This run uses the IHP SG13G2 PDK with a modified .lib file. The gates' delay, capacitance and power values were changed, so the results differ from those of the original IHP SG13G2. The other PDK files (.lef, .gds, wire RC) are unchanged.

`src/rtl/vec_pkg.sv`:
```
`default_nettype none
// ============================================================================
// Module   : vec_pkg
// Purpose  : Shared types and constants for the vector co-processor:
//            opcode/funct3 enums, load width and mop encodings, FSM states,
//            machine widths and small decode helpers.
// Ports    : none (package)
// Revision : 1.0 - initial release
// ============================================================================
package vec_pkg;

  localparam int XLEN      = 32;
  localparam int VLEN      = 128;
  localparam int SEW       = 32;
  localparam int NUM_VREGS = 32;

  typedef enum logic [6:0] {
    V_ARITH = 7'h57,
    V_LOAD  = 7'h07
  } opcode_e;

  typedef enum logic [2:0] {
    CONF = 3'b111
  } funct3_e;

  // Load width field encodings
  localparam logic [2:0] WIDTH_E8  = 3'b000;
  localparam logic [2:0] WIDTH_E16 = 3'b101;
  localparam logic [2:0] WIDTH_E32 = 3'b110;

  // Internal element-width code used by the load datapath
  localparam logic [1:0] EEW_8  = 2'd0;
  localparam logic [1:0] EEW_16 = 2'd1;
  localparam logic [1:0] EEW_32 = 2'd2;

  // Load addressing modes
  localparam logic [1:0] MOP_UNIT    = 2'b00;
  localparam logic [1:0] MOP_STRIDED = 2'b10;

  // vtype bits that may be non-zero in a legal setting: vma, vta, vsew
  localparam logic [XLEN-1:0] VTYPE_FREE_BITS = 32'h0000_00F8;

  typedef enum logic [1:0] {
    S_IDLE = 2'd0,
    S_LOAD = 2'd1,
    S_DONE = 2'd2
  } state_e;

  // Config variants: vsetvli (bit31=0), vsetivli (11), vsetvl (1000000)
  function automatic logic cfg_variant_ok(input logic [6:0] f7);
    return (!f7[6]) || (f7[6:5] == 2'b11) || (f7 == 7'b1000000);
  endfunction

  // VLMAX for LMUL=1 and a legal vsew
  function automatic logic [XLEN-1:0] vlmax_for_sew(input logic [2:0] vsew);
    logic [XLEN-1:0] r;
    case (vsew)
      3'b000:  r = XLEN'(VLEN / 8);
      3'b001:  r = XLEN'(VLEN / 16);
      default: r = XLEN'(VLEN / 32);
    endcase
    return r;
  endfunction

endpackage
`default_nettype wire

```
`src/rtl/vec_csr_regfile.sv`:
```
`default_nettype none
// ============================================================================
// Module   : vec_csr_regfile
// Purpose  : Holds vl and the vill flag and computes the new vl for the
//            vsetvli / vsetivli / vsetvl configuration instructions.
// Ports    : clk, reset (async, active-low)
//            cfg_en    - commit a configuration instruction this cycle
//            cfg_bits  - instruction[31:15] (variant, zimm, rs1/uimm)
//            rd_is_x0  - destination register field is x0
//            rs1_data  - AVL for vsetvli/vsetvl
//            rs2_data  - vtype for vsetvl
//            vl, vill  - current configuration state
// Revision : 1.0 - initial release
// ============================================================================
module vec_csr_regfile
  import vec_pkg::*;
(
  input  logic            clk,
  input  logic            reset,
  input  logic            cfg_en,
  input  logic [16:0]     cfg_bits,
  input  logic            rd_is_x0,
  input  logic [XLEN-1:0] rs1_data,
  input  logic [XLEN-1:0] rs2_data,
  output logic [XLEN-1:0] vl,
  output logic            vill
);

  logic [XLEN-1:0] vl_q, vl_d;
  logic            vill_q, vill_d;
  logic [XLEN-1:0] vtype_new, avl, vlmax;
  logic            uses_rs1, rs1_is_x0, vtype_ok;

  always_comb begin
    rs1_is_x0 = (cfg_bits[4:0] == 5'd0);
    if (cfg_bits[16:15] == 2'b11) begin
      // vsetivli: 10-bit zimm, 5-bit immediate AVL
      uses_rs1  = 1'b0;
      vtype_new = {{(XLEN-10){1'b0}}, cfg_bits[14:5]};
      avl       = {{(XLEN-5){1'b0}}, cfg_bits[4:0]};
    end else if (!cfg_bits[16]) begin
      // vsetvli: 11-bit zimm
      uses_rs1  = 1'b1;
      vtype_new = {{(XLEN-11){1'b0}}, cfg_bits[15:5]};
      avl       = rs1_data;
    end else begin
      // vsetvl: vtype from register
      uses_rs1  = 1'b1;
      vtype_new = rs2_data;
      avl       = rs1_data;
    end

    // Only vma/vta/vsew may be set; LMUL fixed at 1; SEW up to 32
    vtype_ok = ((vtype_new & ~VTYPE_FREE_BITS) == '0) && (vtype_new[5:3] <= 3'd2);
    vlmax    = vlmax_for_sew(vtype_new[5:3]);

    vl_d   = vl_q;
    vill_d = vill_q;
    if (cfg_en) begin
      if (!vtype_ok) begin
        vill_d = 1'b1;
        vl_d   = '0;
      end else begin
        vill_d = 1'b0;
        if (uses_rs1 && rs1_is_x0) begin
          // rs1=x0: rd!=x0 requests VLMAX, rd=x0 keeps the current vl
          vl_d = rd_is_x0 ? vl_q : vlmax;
        end else begin
          vl_d = (avl < vlmax) ? avl : vlmax;
        end
      end
    end
  end

  always_ff @(posedge clk or negedge reset) begin
    if (!reset) begin
      vl_q   <= '0;
      vill_q <= 1'b1;
    end else begin
      vl_q   <= vl_d;
      vill_q <= vill_d;
    end
  end

  assign vl   = vl_q;
  assign vill = vill_q;

endmodule
`default_nettype wire

```
`src/rtl/vector_coprocessor.sv`:
```
`default_nettype none
// ============================================================================
// Module   : vector_coprocessor
// Purpose  : Minimal RISC-V V co-processor. Executes vector configuration
//            instructions and unit-stride (optionally strided) vector loads
//            into a 32 x VLEN register file, one element per cycle.
// Ports    : clk, reset (async, active-low)
//            instruction, rs1_data, rs2_data - from the scalar core
//            is_vec        - instruction is a supported vector instruction
//            is_loaded     - pulse when the last load element is written
//            ld_inst       - load is accessing memory
//            mem2lsu_data  - combinational read data at lsu2mem_addr
//            lsu2mem_addr  - byte address of current element
//            csr_out       - vl from the last configuration instruction
//            vec_pro_ack   - pulse: previous instruction completed
//            vec_pro_ready - idle, instruction input sampled
// Config   : VEC_STRIDED_LOAD_EN - enables mop=10 strided loads
// Revision : 1.0 - initial release
// ============================================================================
module vector_coprocessor
  import vec_pkg::*;
(
  input  logic            clk,
  input  logic            reset,
  input  logic [XLEN-1:0] instruction,
  input  logic [XLEN-1:0] rs1_data,
  input  logic [XLEN-1:0] rs2_data,
  output logic            is_vec,
  output logic            is_loaded,
  output logic            ld_inst,
  input  logic [SEW-1:0]  mem2lsu_data,
  output logic [XLEN-1:0] lsu2mem_addr,
  output logic [XLEN-1:0] csr_out,
  output logic            vec_pro_ack,
  output logic            vec_pro_ready
);

  state_e          state_q, state_d;
  logic [XLEN-1:0] addr_q, addr_d;
  logic [XLEN-1:0] stride_q, stride_d;
  logic [1:0]      eew_q, eew_d;
  logic [4:0]      vd_q, vd_d;
  logic [4:0]      idx_q, idx_d;
  logic [4:0]      n_q, n_d;
  logic            vm_q, vm_d;
  logic            zero_ld_q, zero_ld_d;

  logic [VLEN-1:0] vreg [NUM_VREGS];

  // Decode
  logic            cfg_ok, ld_ok, ld_width_ok, ld_mop_ok, accept;
  logic [1:0]      ld_eew, ld_mop;
  logic [XLEN-1:0] ld_stride, unit_stride, elem_max;
  logic [4:0]      ld_n;
  logic [XLEN-1:0] vl;
  logic            vill;

  // Datapath
  logic            last_elem, elem_we;
  logic [6:0]      bit_off;
  logic [VLEN-1:0] elem_mask, wr_mask, wr_data;

  always_comb begin
    ld_eew      = EEW_8;
    ld_width_ok = 1'b0;
    elem_max    = XLEN'(VLEN / 8);
    case (instruction[14:12])
      WIDTH_E8:  begin ld_eew = EEW_8;  ld_width_ok = 1'b1; elem_max = XLEN'(VLEN / 8);  end
      WIDTH_E16: begin ld_eew = EEW_16; ld_width_ok = 1'b1; elem_max = XLEN'(VLEN / 16); end
      WIDTH_E32: begin ld_eew = EEW_32; ld_width_ok = 1'b1; elem_max = XLEN'(VLEN / 32); end
      default:   ;
    endcase

    ld_mop = instruction[27:26];
`ifdef VEC_STRIDED_LOAD_EN
    ld_mop_ok = (ld_mop == MOP_UNIT) || (ld_mop == MOP_STRIDED);
`else
    ld_mop_ok = (ld_mop == MOP_UNIT);
`endif

    // nf must be 0 and mew must be 0
    ld_ok  = (instruction[6:0] == V_LOAD) && ld_width_ok && ld_mop_ok &&
             (instruction[31:29] == 3'b000) && !instruction[28];
    cfg_ok = (instruction[6:0] == V_ARITH) && (instruction[14:12] == CONF) &&
             cfg_variant_ok(instruction[31:25]);
    is_vec = cfg_ok || ld_ok;
    accept = (state_q == S_IDLE) && is_vec;

    unit_stride = {{(XLEN-1){1'b0}}, 1'b1} << ld_eew;
    ld_stride   = (ld_mop == MOP_STRIDED) ? rs2_data : unit_stride;
    ld_n        = vill ? 5'd0 : ((vl < elem_max) ? vl[4:0] : elem_max[4:0]);
  end

  vec_csr_regfile u_csr (
    .clk      (clk),
    .reset    (reset),
    .cfg_en   (accept && cfg_ok),
    .cfg_bits (instruction[31:15]),
    .rd_is_x0 (instruction[11:7] == 5'd0),
    .rs1_data (rs1_data),
    .rs2_data (rs2_data),
    .vl       (vl),
    .vill     (vill)
  );

  // FSM: state register
  always_ff @(posedge clk or negedge reset) begin
    if (!reset) state_q <= S_IDLE;
    else        state_q <= state_d;
  end

  // FSM: next state
  always_comb begin
    state_d = state_q;
    case (state_q)
      S_IDLE: begin
        if (accept) begin
          if (cfg_ok || (ld_n == 5'd0)) state_d = S_DONE;
          else                          state_d = S_LOAD;
        end
      end
      S_LOAD:  if (last_elem) state_d = S_DONE;
      S_DONE:  state_d = S_IDLE;
      default: state_d = S_IDLE;
    endcase
  end

  // FSM: outputs
  always_comb begin
    vec_pro_ready = (state_q == S_IDLE);
    ld_inst       = (state_q == S_LOAD);
    vec_pro_ack   = (state_q == S_DONE);
    last_elem     = (idx_q == (n_q - 5'd1));
    // A zero-length load still reports completion, during its DONE cycle
    is_loaded     = ((state_q == S_LOAD) && last_elem) || zero_ld_q;
    elem_we       = (state_q == S_LOAD) && (vm_q || vreg[0][{2'b00, idx_q}]);
  end

  // Load sequencing state
  always_comb begin
    addr_d    = addr_q;
    stride_d  = stride_q;
    eew_d     = eew_q;
    vd_d      = vd_q;
    vm_d      = vm_q;
    idx_d     = idx_q;
    n_d       = n_q;
    zero_ld_d = 1'b0;
    if (accept && ld_ok) begin
      addr_d    = rs1_data;
      stride_d  = ld_stride;
      eew_d     = ld_eew;
      vd_d      = instruction[11:7];
      vm_d      = instruction[25];
      idx_d     = 5'd0;
      n_d       = ld_n;
      zero_ld_d = (ld_n == 5'd0);
    end else if (state_q == S_LOAD) begin
      addr_d = addr_q + stride_q;
      idx_d  = idx_q + 5'd1;
    end
  end

  always_ff @(posedge clk or negedge reset) begin
    if (!reset) begin
      addr_q    <= '0;
      stride_q  <= '0;
      eew_q     <= EEW_8;
      vd_q      <= '0;
      vm_q      <= 1'b0;
      idx_q     <= '0;
      n_q       <= '0;
      zero_ld_q <= 1'b0;
    end else begin
      addr_q    <= addr_d;
      stride_q  <= stride_d;
      eew_q     <= eew_d;
      vd_q      <= vd_d;
      vm_q      <= vm_d;
      idx_q     <= idx_d;
      n_q       <= n_d;
      zero_ld_q <= zero_ld_d;
    end
  end

  // Element write: replicate the low EEW bits and merge under a lane mask
  always_comb begin
    case (eew_q)
      EEW_8: begin
        bit_off   = {idx_q[3:0], 3'b000};
        elem_mask = {{(VLEN-8){1'b0}}, 8'hFF};
        wr_data   = {(VLEN/8){mem2lsu_data[7:0]}};
      end
      EEW_16: begin
        bit_off   = {idx_q[2:0], 4'b0000};
        elem_mask = {{(VLEN-16){1'b0}}, 16'hFFFF};
        wr_data   = {(VLEN/16){mem2lsu_data[15:0]}};
      end
      default: begin
        bit_off   = {idx_q[1:0], 5'b00000};
        elem_mask = {{(VLEN-32){1'b0}}, 32'hFFFF_FFFF};
        wr_data   = {(VLEN/SEW){mem2lsu_data}};
      end
    endcase
    wr_mask = elem_mask << bit_off;
  end

  always_ff @(posedge clk or negedge reset) begin
    if (!reset) begin
      for (int r = 0; r < NUM_VREGS; r++) vreg[r] <= '0;
    end else if (elem_we) begin
      vreg[vd_q] <= (vreg[vd_q] & ~wr_mask) | (wr_data & wr_mask);
    end
  end

  assign lsu2mem_addr = addr_q;
  assign csr_out      = vl;

endmodule
`default_nettype wire

```
`config.mk`:
```
export PLATFORM = ihp-sg13g2
export DESIGN_NAME = vector_coprocessor
export DESIGN_NICKNAME = d
export VERILOG_FILES = /design/src/rtl/vec_pkg.sv /design/src/rtl/vec_csr_regfile.sv /design/src/rtl/vector_coprocessor.sv
export SDC_FILE = /design/constraint.sdc
export NUM_CORES = 1
export LEC_CHECK = 0
export ABC_AREA = 1
export CORE_UTILIZATION = 55
export CTS_BUF_LIST = sg13g2_buf_4 sg13g2_buf_8 sg13g2_buf_16
export DETAILED_ROUTE_END_ITERATION = 7
export DONT_BUFFER_PORTS = 1
export LIB_FILES = /design/modified/sg13g2_stdcell_typ_1p20V_25C.lib
export PLACE_DENSITY = 0.79
export SLEW_MARGIN = 10
export SYNTH_ARGS = -nofsm -noshare
export SYNTH_HDL_FRONTEND = slang
export SYNTH_SLANG_ARGS = --single-unit
```
`constraint.sdc`:
```
create_clock -name clk -period 2.05 [get_ports clk]
set_clock_uncertainty 0.1 [all_clocks]
set_input_delay 0.3075 -clock clk [delete_from_list [all_inputs] [get_ports clk]]
set_output_delay 0.3075 -clock clk [all_outputs]
set_load 0.02 [all_outputs]
```
`ihp-sg13g2_excerpts/config.mk`:
```
# From ihp-sg13g2/config.mk (excerpt)
# The design's config.mk overrides what is set with ?=.
export DONT_USE_CELLS += \
sg13g2_lgcp_1 \
sg13g2_sighold \
sg13g2_slgcp_1 \
sg13g2_dfrbp_2
export CORE_MARGIN ?= 17.5
export PLACE_DENSITY ?= 0.65
export MIN_ROUTING_LAYER    ?= Metal2
export MAX_ROUTING_LAYER    ?= Metal5
```
`ihp-sg13g2_excerpts/tech.lef`:
```
# From ihp-sg13g2/lef/sg13g2_tech.lef (excerpt)
LAYER Metal1
  TYPE ROUTING ;
  DIRECTION HORIZONTAL ;
  PITCH 0.42 ;
  WIDTH 0.16 ;
END Metal1
LAYER Metal2
  TYPE ROUTING ;
  DIRECTION VERTICAL ;
  PITCH 0.48 ;
  WIDTH 0.20 ;
END Metal2
LAYER Metal3
  TYPE ROUTING ;
  DIRECTION HORIZONTAL ;
  PITCH 0.42 ;
  WIDTH 0.20 ;
END Metal3
LAYER Metal4
  TYPE ROUTING ;
  DIRECTION VERTICAL ;
  PITCH 0.48 ;
  WIDTH 0.20 ;
END Metal4
LAYER Metal5
  TYPE ROUTING ;
  DIRECTION HORIZONTAL ;
  PITCH 0.42 ;
  WIDTH 0.20 ;
END Metal5
# From ihp-sg13g2/lef/sg13g2_stdcell.lef (excerpt)
SITE CoreSite
  CLASS CORE ;
  SIZE 0.48 BY 3.78 ;
END CoreSite
```
`ihp-sg13g2_excerpts/setRC.tcl`:
```
# From ihp-sg13g2/setRC.tcl (excerpt)
# Resistance in kohm and capacitance in pF, per um of wire. Final timing uses extracted values instead.
set_layer_rc -layer Metal2 -resistance 2.53519E-03 -capacitance 1.69121E-04
set_layer_rc -layer Metal3 -resistance 1.54329E-03 -capacitance 1.82832E-04
set_layer_rc -layer Metal4 -resistance 6.31424E-04 -capacitance 1.66454E-04
set_layer_rc -layer Metal5 -resistance 6.84051E-04 -capacitance 8.57431E-05
set_wire_rc -signal -resistance 2.07259E-03 -capacitance 1.73072E-04
set_wire_rc -clock -resistance 2.48603E-03 -capacitance 1.44812E-04
```
`ihp-sg13g2_excerpts/modified/cells.lib`:
```
/* modified .lib (not the original values) */
/* An excerpt, not the whole library; the values are the modified ones that the flow read. It holds,
   for a selection of cell families, the type with the most total area after synthesis of the first
   run. Some cells of the worst setup path after layout of the first run are included. Delay tables
   are given for some arcs of that path, cut to the rows and columns near its slews and loads.
   Further tables are examples, with their first few index points only. Everything else is left out.
   */
/* /design/modified/sg13g2_stdcell_typ_1p20V_25C.lib (modified) */
library (sg13g2_stdcell_typ_1p20V_25C) {
  delay_model : table_lookup;
  capacitive_load_unit (1,pf);
  leakage_power_unit : "1pW";
  time_unit : "1ns";
  voltage_unit : "1V";
  nom_voltage : 1.2;
  power_lut_template (POWER_7x7ds1) {
    variable_1 : input_transition_time;
    variable_2 : total_output_net_capacitance;
  }
  lu_table_template (TIMING_DELAY_7x7ds1) {
    variable_1 : input_net_transition;
    variable_2 : total_output_net_capacitance;
  }
  power_lut_template (passive_POWER_7x1ds1) {
    variable_1 : input_transition_time;
  }
  cell (sg13g2_a22oi_1) {
    area : 10.8486;
    cell_leakage_power : 173.581;
    pin (Y) {
      direction : "output";
      function : "!((A1*A2)+(B1*B2))";
      timing () {
        related_pin : "A1";
        timing_sense : negative_unate;
        timing_type : combinational;
        cell_rise (TIMING_DELAY_7x7ds1) {
          index_1 ("0.0186, 0.0966, 0.174");
          index_2 ("0.001, 0.0234");
          values ( \
            "0.0702979, 0.241215", \
            "0.106636, 0.284513", \
            "0.128246, 0.320553" \
          );
        }
      }
    }
    pin (A1) {
      direction : "input";
      capacitance : 0.0030105;
    }
    pin (A2) {
      direction : "input";
      capacitance : 0.00300282;
    }
    pin (B1) {
      direction : "input";
      capacitance : 0.00294673;
    }
    pin (B2) {
      direction : "input";
      capacitance : 0.00292493;
    }
  }
  cell (sg13g2_and4_1) {
    area : 14.5152;
    cell_leakage_power : 200.52;
    pin (X) {
      direction : "output";
      function : "(A*B*C*D)";
      timing () {
        related_pin : "A";
        timing_sense : positive_unate;
        timing_type : combinational;
        cell_rise (TIMING_DELAY_7x7ds1) {
          index_1 ("0.0186, 0.0966, 0.174");
          index_2 ("0.001, 0.0234");
          values ( \
            "0.144504, 0.249745", \
            "0.182702, 0.288815", \
            "0.2139, 0.321177" \
          );
        }
      }
    }
    pin (A) {
      direction : "input";
      capacitance : 0.00191951;
    }
    pin (B) {
      direction : "input";
      capacitance : 0.00202159;
    }
    pin (C) {
      direction : "input";
      capacitance : 0.00201786;
    }
    pin (D) {
      direction : "input";
      capacitance : 0.00202431;
    }
  }
  cell (sg13g2_buf_1) {
    area : 7.2576;
    cell_leakage_power : 274.689;
    pin (X) {
      direction : "output";
      function : "A";
      timing () {
        related_pin : "A";
        timing_sense : positive_unate;
        timing_type : combinational;
        cell_fall (TIMING_DELAY_7x7ds1) {
          index_1 ("0.0186, 0.0966, 0.174, 0.3294");
          index_2 ("0.001, 0.0234");
          values ( \
            "0.0389967, 0.0798393", \
            "0.0632562, 0.105181", \
            "0.0780115, 0.120963", \
            "0.0982165, 0.143996" \
          );
        }
      }
    }
    pin (A) {
      direction : "input";
      capacitance : 0.00219549;
    }
  }
  cell (sg13g2_dfrbpq_1) {
    area : 48.9888;
    cell_leakage_power : 1322.24;
    pin (Q) {
      direction : "output";
      function : "IQ";
      timing () {
        related_pin : "CLK";
        timing_sense : non_unate;
        timing_type : rising_edge;
        cell_rise (TIMING_DELAY_7x7ds1) {
          index_1 ("0.0186, 0.0966, 0.174");
          index_2 ("0.001, 0.0234");
          values ( \
            "0.132865, 0.188323", \
            "0.164801, 0.220747", \
            "0.186619, 0.242462" \
          );
        }
      }
    }
    pin (CLK) {
      direction : "input";
      capacitance : 0.00268659;
      internal_power () {
        rise_power (passive_POWER_7x1ds1) {
          index_1 ("0.0186, 0.0966");
          values ( \
            "0.00972118, 0.00938124" \
          );
        }
      }
    }
    pin (D) {
      direction : "input";
      capacitance : 0.00137703;
    }
    pin (RESET_B) {
      direction : "input";
      capacitance : 0.00493406;
    }
    ff (IQ,IQN) {
      clear : "RESET_B'";
      clocked_on : "CLK";
      next_state : "D";
    }
  }
  cell (sg13g2_inv_1) {
    area : 5.4432;
    cell_leakage_power : 99.5451;
    pin (Y) {
      direction : "output";
      function : "!(A)";
    }
    pin (A) {
      direction : "input";
      capacitance : 0.0025807;
    }
  }
  cell (sg13g2_inv_2) {
    area : 7.2576;
    pin (Y) {
      direction : "output";
      function : "!(A)";
      timing () {
        related_pin : "A";
        timing_sense : negative_unate;
        timing_type : combinational;
        cell_rise (TIMING_DELAY_7x7ds1) {
          index_1 ("0.0186, 0.0966");
          index_2 ("0.001, 0.0468");
          values ( \
            "0.0214582, 0.101163", \
            "0.0403962, 0.152059" \
          );
        }
      }
    }
    pin (A) {
      direction : "input";
      capacitance : 0.00510739;
    }
  }
  cell (sg13g2_nand2_1) {
    area : 7.2576;
    cell_leakage_power : 138.118;
    pin (Y) {
      direction : "output";
      function : "!(A*B)";
    }
    pin (A) {
      direction : "input";
      capacitance : 0.00253962;
    }
    pin (B) {
      direction : "input";
      capacitance : 0.00262075;
    }
  }
  cell (sg13g2_nand3_1) {
    area : 9.072;
    pin (Y) {
      direction : "output";
      function : "!(A*B*C)";
      timing () {
        related_pin : "A";
        timing_sense : negative_unate;
        timing_type : combinational;
        cell_fall (TIMING_DELAY_7x7ds1) {
          index_1 ("0.0186, 0.0966");
          index_2 ("0.001, 0.0234");
          values ( \
            "0.0373402, 0.153207", \
            "0.0590075, 0.184519" \
          );
        }
      }
    }
    pin (A) {
      direction : "input";
      capacitance : 0.0025342;
    }
    pin (B) {
      direction : "input";
      capacitance : 0.00264835;
    }
    pin (C) {
      direction : "input";
      capacitance : 0.00262167;
    }
  }
  cell (sg13g2_nor2_1) {
    area : 7.2576;
    cell_leakage_power : 177.456;
    pin (Y) {
      direction : "output";
      function : "!(A+B)";
      internal_power () {
        related_pin : "B";
        rise_power (POWER_7x7ds1) {
          index_1 ("0.0186, 0.0966, 0.174");
          index_2 ("0.001, 0.0234, 0.039");
          values ( \
            "0.00184645, 0.0021918, 0.00219388", \
            "0.00177749, 0.00198243, 0.00201179", \
            "0.00190487, 0.00196415, 0.00197988" \
          );
        }
      }
    }
    pin (A) {
      direction : "input";
      capacitance : 0.00294946;
    }
    pin (B) {
      direction : "input";
      capacitance : 0.00283149;
    }
  }
  cell (sg13g2_nor2_2) {
    area : 10.8864;
    pin (Y) {
      direction : "output";
      function : "!(A+B)";
      timing () {
        related_pin : "B";
        timing_sense : negative_unate;
        timing_type : combinational;
        cell_fall (TIMING_DELAY_7x7ds1) {
          index_1 ("0.0186, 0.0966");
          index_2 ("0.001, 0.0234");
          values ( \
            "0.0150154, 0.0361839", \
            "0.0293613, 0.0661578" \
          );
        }
      }
    }
    pin (A) {
      direction : "input";
      capacitance : 0.00562922;
    }
    pin (B) {
      direction : "input";
      capacitance : 0.00543619;
    }
  }
  cell (sg13g2_o21ai_1) {
    area : 9.072;
    cell_leakage_power : 158.3;
    pin (Y) {
      direction : "output";
      function : "!((A1+A2)*B1)";
      timing () {
        related_pin : "A2";
        timing_sense : negative_unate;
        timing_type : combinational;
        cell_fall (TIMING_DELAY_7x7ds1) {
          index_1 ("0.0186, 0.0966");
          index_2 ("0.001, 0.0234, 0.039");
          values ( \
            "0.038536, 0.131, 0.193903", \
            "0.0613143, 0.165366, 0.229082" \
          );
        }
      }
      internal_power () {
        related_pin : "B1";
        rise_power (POWER_7x7ds1) {
          index_1 ("0.0186, 0.0966, 0.174");
          index_2 ("0.001, 0.0234");
          values ( \
            "0.0017434, 0.00227209", \
            "0.00158552, 0.00202911", \
            "0.00173816, 0.0018802" \
          );
        }
      }
    }
    pin (A1) {
      direction : "input";
      capacitance : 0.0028321;
    }
    pin (A2) {
      direction : "input";
      capacitance : 0.0028061;
    }
    pin (B1) {
      direction : "input";
      capacitance : 0.00269609;
    }
  }
  cell (sg13g2_tielo) {
    area : 7.2576;
    cell_leakage_power : 82.1442;
    pin (L_LO) {
      direction : "output";
      function : "0";
    }
  }
  cell (sg13g2_xor2_1) {
    area : 14.5152;
    cell_leakage_power : 458.346;
    pin (X) {
      direction : "output";
      function : "(A^B)";
      timing () {
        related_pin : "A";
        timing_sense : non_unate;
        timing_type : combinational;
        cell_rise (TIMING_DELAY_7x7ds1) {
          index_1 ("0.0186, 0.0966, 0.174");
          index_2 ("0.001, 0.0234");
          values ( \
            "0.0552026, 0.179227", \
            "0.0820992, 0.210341", \
            "0.098559, 0.236532" \
          );
        }
      }
    }
    pin (A) {
      direction : "input";
      capacitance : 0.00407914;
    }
    pin (B) {
      direction : "input";
      capacitance : 0.00364628;
    }
  }
}
```
Results with the modified .lib:
-- Use of the excerpt's cells after synthesis of the first run
- instances and area (library cell ; number ; area of all instances (um^2)):
    dfrbpq_1 ; 83 ; 4066.1
    o21ai_1 ; 66 ; 598.8
    nor2_1 ; 82 ; 595.1
    nand2_1 ; 78 ; 566.1
    inv_1 ; 74 ; 402.8
    a22oi_1 ; 34 ; 368.9
    xor2_1 ; 22 ; 319.3
    buf_1 ; 43 ; 312.1
    nand3_1 ; 16 ; 145.2
    nor2_2 ; 5 ; 54.4
    and4_1 ; 2 ; 29.0
    inv_2 ; 1 ; 7.3
    tielo ; 1 ; 7.3
    other types (16) ; 196 ; 2037.6
    total ; 703 ; 9509.8

-- Worst setup path after layout of the first run, arc by arc
With extracted wires. A load is pins plus wire; the timer also models wire resistance, so a delay can differ from the table's value at that load.
- path type: register -> register
- clock arrival at the launching flip-flop: 0.3173 ns
- arc by arc (library cell ; arc ; edge in and out ; input wire delay (ns) ; slew at the input (ns) ; load capacitance (pF) ; cell delay (ns)):
    dfrbpq_1 ; CLK -> Q ; rise -> rise ; 0.0000 ; 0.0241 ; 0.0098 ; 0.1568
    nand2_2 ; B -> Y ; rise -> fall ; 0.0001 ; 0.0419 ; 0.0090 ; 0.0499
    o21ai_1 ; A1 -> Y ; fall -> rise ; 0.0001 ; 0.0345 ; 0.0109 ; 0.1393
    nand2_2 ; A -> Y ; rise -> fall ; 0.0001 ; 0.1350 ; 0.0066 ; 0.0603
    nand3_1 ; A -> Y ; fall -> rise ; 0.0001 ; 0.0432 ; 0.0070 ; 0.0439
    nand3_1 ; A -> Y ; rise -> fall ; 0.0000 ; 0.0443 ; 0.0075 ; 0.0792
    nand2_2 ; A -> Y ; fall -> rise ; 0.0001 ; 0.0738 ; 0.0088 ; 0.0405
    nand3_1 ; A -> Y ; rise -> fall ; 0.0001 ; 0.0376 ; 0.0139 ; 0.1106
    buf_1 ; A -> X ; fall -> fall ; 0.0002 ; 0.1149 ; 0.0075 ; 0.0789
    inv_2 ; A -> Y ; fall -> rise ; 0.0001 ; 0.0257 ; 0.0065 ; 0.0331
    o21ai_1 ; A1 -> Y ; rise -> fall ; 0.0000 ; 0.0257 ; 0.0041 ; 0.0606
    buf_2 ; A -> X ; fall -> fall ; 0.0000 ; 0.0427 ; 0.0151 ; 0.0674
    [... 9 more ...] ; n/a ; n/a ; n/a ; n/a ; n/a ; n/a
    nand2_2 ; A -> Y ; rise -> fall ; 0.0001 ; 0.0367 ; 0.0038 ; 0.0332
    nor2b_2 ; B_N -> Y ; fall -> fall ; 0.0000 ; 0.0243 ; 0.0110 ; 0.0652
    nor2b_2 ; A -> Y ; fall -> rise ; 0.0001 ; 0.0334 ; 0.0060 ; 0.0380
    nor2_2 ; B -> Y ; rise -> fall ; 0.0000 ; 0.0336 ; 0.0098 ; 0.0273
    nor2b_2 ; A -> Y ; fall -> rise ; 0.0001 ; 0.0315 ; 0.0081 ; 0.0422
    nor2_2 ; B -> Y ; rise -> fall ; 0.0001 ; 0.0391 ; 0.0120 ; 0.0312
    nor2b_2 ; A -> Y ; fall -> rise ; 0.0002 ; 0.0369 ; 0.0065 ; 0.0398
    nor2_2 ; B -> Y ; rise -> fall ; 0.0000 ; 0.0354 ; 0.0134 ; 0.0316
    nor2b_2 ; A -> Y ; fall -> rise ; 0.0002 ; 0.0361 ; 0.0141 ; 0.0572
    o21ai_1 ; A2 -> Y ; rise -> fall ; 0.0001 ; 0.0574 ; 0.0060 ; 0.0718
    nand2_1 ; A -> Y ; fall -> rise ; 0.0001 ; 0.0657 ; 0.0079 ; 0.0501
    nand2_1 ; A -> Y ; rise -> fall ; 0.0001 ; 0.0414 ; 0.0018 ; 0.0341
- arrival time: 2.2264 ns
- required time: 2.1690 ns
- path slack: -0.0574 ns

Results with the modified .lib:
==> results of run 1 <==
-- cells in the final DEF, fill, tap and decap left out, types with 20 or more instances in the layout --
master,count
inv_1,87
nor2_1,82
dfrbpq_1,80
nand2_1,77
o21ai_1,66
buf_1,49
nor2b_1,43
a22oi_1,34
a21oi_1,33
nand2_2,30
tielo,27
xor2_1,22
nor4_1,20
-- per-stage QoR --
| stage | utilization (%) | setup slack (ps) | cell area [um2] | cells | hold slack (ps) |
|---|---|---|---|---|---|
| 6_report | 62.9 | -57.4 | 10600 | 767 | -11.2 |
| 5_1_grt | 62.9 | -203 | 10600 | 767 | 7.38 |
| 4_1_cts | 61.7 | 10.5 | 10400 | 742 | 20.1 |
| 3_5_place_dp | 56.9 | 26.9 | 9580 | 712 | 126 |
| 3_3_place_gp | 56.9 | 88.9 | 9580 | 712 | 119 |
| 2_1_floorplan | - | 224 | 9700 | 729 | 112 |
-- worst max-delay path: cells and delay by family (launching register included) --
kind	cells	cell delay (ps)
AO/OA/AOI/OAI	4	360
AND/OR/NAND/NOR	25	1200
buffers and inverters	3	180
flip-flops	1	160
-- state kept, by name (all words and copies together), names as in the netlist --
name	flops
stride_q	32
idx_q	5
u_csr.vill	1
state_q	2
u_csr.vl	5
lsu2mem_addr	32
zero_ld_q	1
n_q	5
-- path summary, 6_finish.rpt --
path | depth (start not counted) | slack (ps) | start | to
hold / removal | 0 | -10 | reset | stride_q[20]
min in group clk | 2 | 40 | rs1_data[2] | lsu2mem_addr[2]
setup reg to reg | 32 | -60 | lsu2mem_addr[0] | lsu2mem_addr[27]
setup / recovery | 32 | -60 | lsu2mem_addr[0] | lsu2mem_addr[27]
hold reg to reg | 1 | 130 | stride_q[22] | stride_q[22]
max in group asynchronous | 1 | 1560 | reset | stride_q[19]
-- kinds of logic after synthesis --
group / synth area share [%]
and+or+nand+nor: 29.7
AOI/OAI and AO/OA: 14.0
buffers and inverters: 7.69
DFF: 42.8
xor gates and xnor gates: 5.80
other: 0.0763
-- routing by layer --
metal	vias to the layer above	share of wire (%)	global-route usage (%)
Metal2	2170	53	25.1
Metal4	0	4.3	0.0655
Metal5	-	0	0
Metal1	2438	-	-
Metal3	152	42	14.6
-- repair_timing --
item                       CTS  global route
hold endpoints to repair     0             2
setup buffers                0            24
setup endpoints to repair    0             8
resized for setup            0             6
hold buffers                 0             1
-- report_power, final --
| part | switching [mW] | total (mW) | internal [mW] |
|---|---|---|---|
| Combinational | 0.0663 | 0.0976 | 0.0311 |
| Clock | 0.520 | 1.73 | 1.21 |
| Sequential | 0.00309 | 1.85 | 1.84 |
| Total | 0.590 | 3.68 | 3.09 |
-- area by class of cell --
| type | count | area [um2] | share of cell area, % |
|---|---|---|---|
| multi-input cells | 500 | 4720 | 44.5 |
| inverters | 75 | 410 | 3.87 |
| repair buffers | 52 | 390 | 3.68 |
| tie cells | 27 | 196 | 1.85 |
| clock buffers | 17 | 740 | 6.98 |
| flip-flops and latches | 83 | 4070 | 38.4 |
| clock inverters | 13 | 70.8 | 0.668 |
==> results.rst, run 1 <==
.. list-table::
   :header-rows: 1

   * - Metric
     - Value
   * - Outcome
     - finished, violations left
   * - Failing checks
     - hold timing, fanout limit, setup timing
   * - Fin Hold WS
     - -11.2 ps
   * - Total Nets Final
     - 886
   * - First-pass GRT wire length
     - 30,800 um
   * - Routability cong.
     - roughly 0.53
   * - # Max-Cap Violations
     - 0
   * - Number of warning messages in the yosys log
     - 1
   * - Fin crit share
     - 103%
   * - Die Footprint
     - 27,700 um2
   * - Prevailing post-synth register cell
     - dfrbpq_1
   * - Peak clock frequency supported by timing
     - around 0.47 GHz
   * - Clock root buffer master
     - buf_4
   * - Initial antenna violation count
     - 0
   * - Filler instances
     - between 800 and 900
   * - Crit-path slowest cell
     - dfrbpq_1
   * - Total routing usage reported by global routing
     - about a tenth
   * - Tightest Pin Transition
     - between 200 and 250 ps
   * - Remaining global-route overflow
     - 0
   * - Via count of the first global-routing pass
     - between 4,000 and 5,000
   * - Clock edge transition at the registers on the reported setup and hold paths
     - about 20 ps
   * - Via Count
     - 4,760
   * - ANT nets after route
     - 0
   * - First-pass iteration count of the detailed router
     - 4
   * - Commonest cells post-synth
     - dfrbpq_1, nor2_1, nand2_1
   * - Routed length on Metal3
     - ~8600 um
   * - Peak ir drop on the vdd network
     - 7.46 mV
   * - Power per standard cell area
     - 347 nW/um2
   * - Count of mapped cells out of synthesis
     - 703
   * - Class of the tightest hold or removal check
     - primary input to async pin
   * - CTS tree
     - done
   * - Max-fanout violation count
     - 1
   * - Wire per inst
     - 26.4 um
   * - Biggest area contributors in the synthesized netlist
     - dfrbpq_1, o21ai_1, nor2_1, nand2_1, inv_1
   * - Library cell with the largest summed area after synthesis
     - dfrbpq_1
   * - Count of cell types in the netlist
     - 29
   * - Estimated wirelength of the detail-placed design
     - around 16,000 um
   * - Metal4 wire len
     - 876 um
   * - Overall power after layout
     - about 3.7 mW
   * - Count of routing violations after the opening detailed-route iteration
     - roughly 260
   * - Cell occurring most often along the worst timing path
     - nand2_2
   * - Die W
     - between 150 and 200 um
   * - Leakage component of the power
     - ~750 nW
   * - CTS sink cnt
     - between 80 and 90
   * - Tmin final
     - approximately 2100 ps
   * - Critical path's largest stage delay
     - 160 ps
   * - Total negative setup slack
     - -70.0 ps
   * - Flops & latches, synth
     - 83
   * - Maximum root-to-sink buffer count
     - 2
   * - ANT cells
     - 0
   * - Required time of the worst setup path
     - approximately 2200 ps
   * - Pin count of the biggest net entering global routing
     - 84
   * - Number of buffers inserted by port buffering
     - 0
   * - Unrepaired setup endpoints after global routing
     - yes
   * - IO Pins
     - between 150 and 200
   * - Worst-path fanout max
     - 3
   * - Seq/Total Area, Yosys
     - between 40% and 50%
   * - Remaining max-slew budget at the tightest pin
     - around 90%
   * - Arr. time, crit path
     - roughly 2200 ps
   * - Starting density of the core
     - between 50% and 60%
   * - Setup violations, final
     - 2
   * - Number of CTS-inserted buffers
     - 17
   * - Overall routed net length
     - a little over 20,000 um
   * - Final count of pins violating max slew
     - 0
   * - Average size of a mapped cell
     - between 10 and 15 um2
   * - Setup Crit Path Kind
     - register to register
   * - Die span in y
     - 167 um
   * - Syn Std Cell Area
     - about 9500 um2
   * - Floorplan core area
     - about 17,000 um2
   * - Standard-cell rows
     - 34
   * - Category of the worst setup path capture point
     - register
   * - Number of H-tree branching levels
     - 4
   * - Fin. Hold Viols
     - 16
   * - Slack of the critical path
     - -57.4 ps
   * - Area growth, synth to finish
     - 11.4%
   * - Metal2 Wirelength
     - 10,800 um
   * - Cell with the most instances after synthesis
     - dfrbpq_1
   * - Top cell type's share of synthesized area
     - roughly 43%
   * - Nature of the critical path startpoint
     - register
   * - Detailed-route vias per instance
     - just over 6
   * - Share of cells above drive strength 1
     - under 10%
   * - Well-tap cell count
     - 0
   * - Number of DRC violations after detailed routing
     - 0
   * - Clock latency of the later-clocked register in the worst-skew pair
     - ~320 ps
No activity file was read; power rests on OpenSTA's default activity.
==> run 2: changes to the inputs <==
==> constraint.sdc (replaced) <==
create_clock -name clk -period 2.7 [get_ports clk]
set_clock_uncertainty 0.1 [all_clocks]
set_input_delay 0.405 -clock clk [delete_from_list [all_inputs] [get_ports clk]]
set_output_delay 0.405 -clock clk [all_outputs]
set_load 0.02 [all_outputs]
Results with the modified .lib:
==> run 2 against run 1 <==
Compared with the run above: highest routed layer is now Metal5; non-clock buffer count is 29 lower; sequential cell count unchanged; global-route usage shrank 0.24 points; design area is 2.3% lower; maximum frequency fell by 2.4%; first-iteration DRC count decreased by 14%; utilization down 1.4 points; setup slack better by 600 ps; combinational power decreased by 31%; die area is the same; the flow finishes with violations (fanout limit); critical path depth down 1.
==> results.rst, run 2 (synthesis results as in run 1) <==
.. list-table::
   :header-rows: 1

   * - Metric
     - Value
   * - Outcome
     - finished, violations left
   * - Failing checks
     - fanout limit
   * - Seq pwr share
     - 50.3%
   * - Sequential Area
     - about 4100 um2
   * - CTS sink cnt
     - 83
   * - Leakage component of the power
     - around 760 nW
   * - Total Nets Final
     - approximately 860
   * - Net Sw Frac
     - roughly 16%
   * - Maximum root-to-sink buffer count
     - 2
   * - Unrepaired setup endpoints after global routing
     - no
   * - Multi-input combinational cell area
     - roughly 4700 um2
   * - Routability cong.
     - approximately 0.53
   * - Die W
     - approximately 170 um
   * - Via count of the first global-routing pass
     - roughly 4,500
   * - Number of DRC violations after detailed routing
     - 0
   * - Pin count of the biggest net entering global routing
     - 84
   * - Remaining max-slew budget at the tightest pin
     - around 88%
   * - Worst-path fanout max
     - 4
   * - # Max-Cap Violations
     - 0
   * - Commonest non-fill, non-tap cells in the layout
     - inv_1, dfrbpq_1, nor2_1, nand2_1, o21ai_1
   * - Standard-cell rows
     - 34
   * - Die span in y
     - between 150 and 200 um
   * - Power per standard cell area
     - 269 nW/um2
   * - Share of cells above drive strength 1
     - under 10%
   * - Cell occurring most often along the worst timing path
     - nand2_2
   * - Number of buffers inserted by port buffering
     - 0
   * - Final count of pins violating max slew
     - 0
   * - Category of the worst setup path capture point
     - register
   * - Net switching power of the design
     - about 0.45 mW
   * - CTS tree
     - done
   * - First-pass GRT wire length
     - between 30,000 and 40,000 um
   * - Well-tap cell count
     - 0
   * - Number of H-tree branching levels
     - 4
   * - Clock edge transition at the registers on the reported setup and hold paths
     - ~20 ps
   * - Nature of the critical path startpoint
     - register
   * - Post-route core utilization
     - 61.5%
   * - Area growth, synth to finish
     - 8.89%
   * - Overall routed net length
     - around 19,000 um
   * - Fin Hold WS
     - ~83 ps
   * - # resized after CTS
     - 0
   * - Critical path's largest stage delay
     - around 240 ps
   * - Count of routing violations after the opening detailed-route iteration
     - around 230
   * - Peak clock frequency supported by timing
     - 0.463 GHz
   * - Detailed-route vias per instance
     - approximately 6
   * - Tmin final
     - ~2200 ps
   * - Required time of the worst setup path
     - 2820 ps
   * - Floorplan core area
     - roughly 17,000 um2
   * - Starting density of the core
     - between 50 and 60%
   * - Setup repair bufs after CTS
     - 0
   * - Total routing usage reported by global routing
     - under 10%
   * - Clock latency of the later-clocked register in the worst-skew pair
     - between 300 and 400 ps
   * - Arr. time, crit path
     - between 2000 and 2500 ps
   * - Number of hold buffers added after cts
     - 0
   * - Cell-internal power
     - about 2.3 mW
   * - Estimated wirelength of the detail-placed design
     - between 15,000 and 20,000 um
   * - Logic gate share of total power
     - roughly 2.4%
   * - Via Count
     - between 4,000 and 5,000
   * - Max-fanout violation count
     - 1
   * - Total negative setup slack
     - 0 ps
   * - Fin. Hold Viols
     - 0
   * - Overall power after layout
     - approximately 2.8 mW
   * - Tightest Pin Transition
     - ~310 ps
   * - Clk network pwr share
     - between 40% and 50%
   * - Remaining global-route overflow
     - 0
   * - Crit-path slowest cell
     - dfrbpq_1
   * - ANT nets after route
     - 0
   * - Die Footprint
     - about 28,000 um2
   * - ANT cells
     - 0
   * - Class of the tightest hold or removal check
     - primary input to async pin
   * - First-pass iteration count of the detailed router
     - 6
   * - Filler instances
     - 871
   * - Initial antenna violation count
     - 0
   * - Clock root buffer master
     - buf_4
   * - Wire per inst
     - 26.2 um
   * - Peak ir drop on the vdd network
     - roughly 7.0 mV
   * - Fin crit share
     - between 70% and 80%
   * - Number of CTS-inserted buffers
     - 17
   * - Setup Crit Path Kind
     - register to register
   * - Commonest non-fill, non-tap cell in the layout
     - inv_1
   * - IO Pins
     - roughly 200
   * - Setup violations, final
     - 0
## run 2: changes by cell type in the layout (fill, tap and decap cells not counted), moves of 2 or more
cell | previous run | this run
dfrbpq_1 | 80 | 83
dfrbpq_2 | 3 | 0
buf_1 | 49 | 23
buf_2 | 2 | 0
## run 2: path summary, 6_finish.rpt
check,from,to,slack [ps],cells past startpoint
worst max-delay path,lsu2mem_addr[0],lsu2mem_addr[27],540,31
worst min-delay path,reset,lsu2mem_addr[19],80,0
worst max register to register,lsu2mem_addr[0],lsu2mem_addr[27],540,31
worst min register to register,stride_q[12],stride_q[12],130,1
max in group asynchronous,reset,stride_q[28],2360,0
min in group clk,rs1_data[2],lsu2mem_addr[2],120,2
## run 2: power groups by stage
stage	clock (mW)	sequential, mW	combinational, mW
5_1_grt	1.39	1.40	0.0752
6_report	1.32	1.40	0.0673
3_3_place_gp	0	1.41	0.0624
4_1_cts	1.34	1.40	0.0650
2_1_floorplan	0	1.41	0.0621
3_5_place_dp	0	1.41	0.0647
## run 2: final cells by class
class | instances | share of cell area [%]
Inverter | 75 | 3.96
Clock inverter | 13 | 0.683
Timing Repair Buffer | 23 | 1.61
Clock buffer | 17 | 7.15
Tie cell | 27 | 1.89
Multi-Input combinational cell | 500 | 45.4
Sequential cell | 83 | 39.3
## run 2: per-layer routing
layer   vias to the layer above  routed length [um]  global-route usage [%]
Metal1                     2386                   -                       -
Metal2                     2043               10300                    24.2
Metal3                      120                8350                    14.4
Metal4                        2                 640                   0.246
Metal5                        -                  46                       0
## run 2: per-stage QoR
step | area (um2) | setup slack (ps) | std cells
floorplan | 9700 | 874 | 729
CTS | 10400 | 565 | 738
global route | 10400 | 372 | 738
detailed placement | 9550 | 587 | 708
global placement | 9550 | 664 | 708
finish | 10400 | 541 | 738
## run 2: worst max-delay path, delay by kind of cell, from the launching register on
family	cells	cell delay (ps)
buf+inv	1	60
simple gates	27	1270
compound gates	3	380
flops	1	240
==> run 3: changes to the inputs <==
==> constraint.sdc (replaced) <==
create_clock -name clk -period 2.16 [get_ports clk]
set_clock_uncertainty 0.1 [all_clocks]
set_input_delay 0.324 -clock clk [delete_from_list [all_inputs] [get_ports clk]]
set_output_delay 0.324 -clock clk [all_outputs]
set_load 0.02 [all_outputs]
Results with the modified .lib:
==> run 3 against run 2 <==
Compared with the run above: the run ends with hold timing, fanout limit unresolved; global-route usage is 0.17 points higher; hold slack got worse by 84 ps; combinational power grew 26%; cell count up 1.1%; clock power increased by 25%; clock-buffer cell count is the same; sequential power is 25% higher; routed wire length increased by 2.9%; largest cell class unchanged; highest routed layer is now Metal4.
==> results.rst, run 3 (synthesis results as in run 1) <==
.. list-table::
   :header-rows: 1

   * - Metric
     - Value
   * - Cell-internal power
     - between 2 and 3 mW
   * - Clock root buffer master
     - buf_4
   * - Total negative setup slack
     - 0 ps
   * - Well-tap cell count
     - 0
   * - Number of buffers inserted by port buffering
     - 0
   * - Final non-filler cell area
     - roughly 10,000 um2
   * - Cell count after placement
     - between 700 and 800
   * - Required time of the worst setup path
     - between 2000 and 2500 ps
   * - Nature of the critical path startpoint
     - register
   * - Total Nets Final
     - 865
   * - Count of routing violations after the opening detailed-route iteration
     - 259
   * - Tmin final
     - 2010 ps
   * - Standard-cell rows
     - 34
   * - Max-fanout violation count
     - 1
   * - Peak ir drop on the vdd network
     - around 6 mV
   * - CTS sink cnt
     - 83
   * - Net switching power of the design
     - 0.565 mW
   * - Number of hold buffers added after cts
     - 0
   * - # Max-Cap Violations
     - 0
   * - Estimated wirelength of the detail-placed design
     - ~16,000 um
   * - Tightest Pin Transition
     - 316 ps
   * - Initial antenna violation count
     - 0
   * - Net Sw Frac
     - ~16%
   * - ANT cells
     - 0
   * - Crit-path slowest cell
     - dfrbpq_2
   * - Clk network pwr share
     - between 40% and 50%
   * - First-pass GRT wire length
     - roughly 31,000 um
   * - Remaining max-slew budget at the tightest pin
     - 87.4%
   * - Clock latency of the later-clocked register in the worst-skew pair
     - around 320 ps
   * - Remaining global-route overflow
     - 0
   * - Power per standard cell area
     - 335 nW/um2
   * - Number of DRC violations after detailed routing
     - 0
   * - Category of the worst setup path capture point
     - register
   * - Commonest non-fill, non-tap cell in the layout
     - inv_1
   * - Critical path's largest stage delay
     - ~170 ps
   * - Buffers plus inverters on the worst setup path
     - 1
   * - First-pass iteration count of the detailed router
     - 4
   * - Fin Hold WS
     - -0.746 ps
   * - Setup Crit Path Kind
     - register to register
   * - Floorplan core area
     - about 17,000 um2
   * - ANT nets after route
     - 0
   * - Maximum root-to-sink buffer count
     - 2
   * - Logic gate share of total power
     - 2.4%
   * - Post-route core utilization
     - 61.9%
   * - Detailed-route vias per instance
     - about 6.3
   * - Total routing usage reported by global routing
     - a little under a tenth
   * - Placement Setup Slack
     - about 130 ps
   * - Die span in y
     - 167 um
   * - Fin crit share
     - 93.2%
   * - Leakage component of the power
     - 756 nW
   * - Placed cell areas
     - ~9600 um2
   * - Area growth, synth to finish
     - 9.69%
   * - Routability cong.
     - about 0.53
   * - Share of cells above drive strength 1
     - 9.12%
   * - Pin count of the biggest net entering global routing
     - 84
   * - Worst-path fanout max
     - 3
   * - Arr. time, crit path
     - around 2100 ps
   * - Non-filler instance count after layout
     - around 750
   * - Final count of pins violating max slew
     - 0
   * - IO Pins
     - between 150 and 200
   * - Via count of the first global-routing pass
     - about 4,600
   * - Die W
     - 167 um
   * - Commonest non-fill, non-tap cells in the layout
     - inv_1, nor2_1, dfrbpq_1, nand2_1, o21ai_1
   * - Peak clock frequency supported by timing
     - 0.497 GHz
   * - Clock edge transition at the registers on the reported setup and hold paths
     - roughly 20 ps
   * - Seq pwr share
     - 50.2%
   * - CP delay by family, top
     - simple AND/OR/NAND/NOR gates
   * - Number of H-tree branching levels
     - 4
   * - Overall routed net length
     - ~20,000 um
   * - Die Footprint
     - roughly 28,000 um2
   * - Via Count
     - ~4,700
   * - Number of CTS-inserted buffers
     - 17
   * - Cell occurring most often along the worst timing path
     - nand2_2
   * - Overall power after layout
     - 3.49 mW
   * - Failing checks
     - hold timing, fanout limit
   * - CTS tree
     - done
   * - Class of the tightest hold or removal check
     - primary input to async pin
   * - Wire per inst
     - around 27 um
   * - Slack of the critical path
     - approximately 150 ps
   * - Fin. Hold Viols
     - 2
   * - Outcome
     - finished, violations left
   * - Starting density of the core
     - approximately 56%
   * - Setup violations, final
     - 0
-- run 3: area by class of cell --
class / instances / area, um2
Timing Repair Buffer: 31 / 230
Sequential cell: 83 / 4070
Fill cell: 888 / 6410
Clock inverter: 13 / 70.8
Multi-Input combinational cell: 500 / 4720
Inverter: 75 / 410
Tie cell: 27 / 196
Clock buffer: 17 / 740
-- run 3: path summary, 6_finish.rpt --
path                         startpoint               end  slack (ps)  cells after the start
setup reg to reg            stride_q[0]  lsu2mem_addr[31]         150                     35
min in group clk            rs1_data[1]   lsu2mem_addr[1]          50                      2
hold / removal                    reset      stride_q[19]        -0.7                      0
max in group asynchronous         reset         zero_ld_q        1930                      0
hold reg to reg            stride_q[26]      stride_q[26]         130                      1
setup / recovery            stride_q[0]  lsu2mem_addr[31]         150                     35
-- run 3: worst reg2reg max path: cells and delay by family (launching register included) --
kind,cells,stage delay (ps)
AO/OA/AOI/OAI,1,130
flip-flops,1,170
buffers and inverters,1,70
AND/OR/NAND/NOR,33,1440
-- run 3: power by group through the flow --
stage	logic, mW	registers [mW]	clock network, mW
6_report	0.0850	1.75	1.65
5_1_grt	0.0958	1.75	1.74
4_1_cts	0.0814	1.75	1.67
3_5_place_dp	0.0810	1.76	0
3_3_place_gp	0.0781	1.76	0
2_1_floorplan	0.0776	1.76	0
-- run 3: repair_timing --
item,in CTS,in global routing
hold endpoints to repair,0,0
setup endpoints to repair,0,4
setup buffers,0,5
gates resized for setup,0,3
-- run 3: per-layer routing --
layer   routed length (um)  GRT usage, %  vias up
Metal5                   0             0        -
Metal1                   -             -     2402
Metal2               10800          24.7     2171
Metal4                 606         0.311        0
Metal3                8440          14.6      119
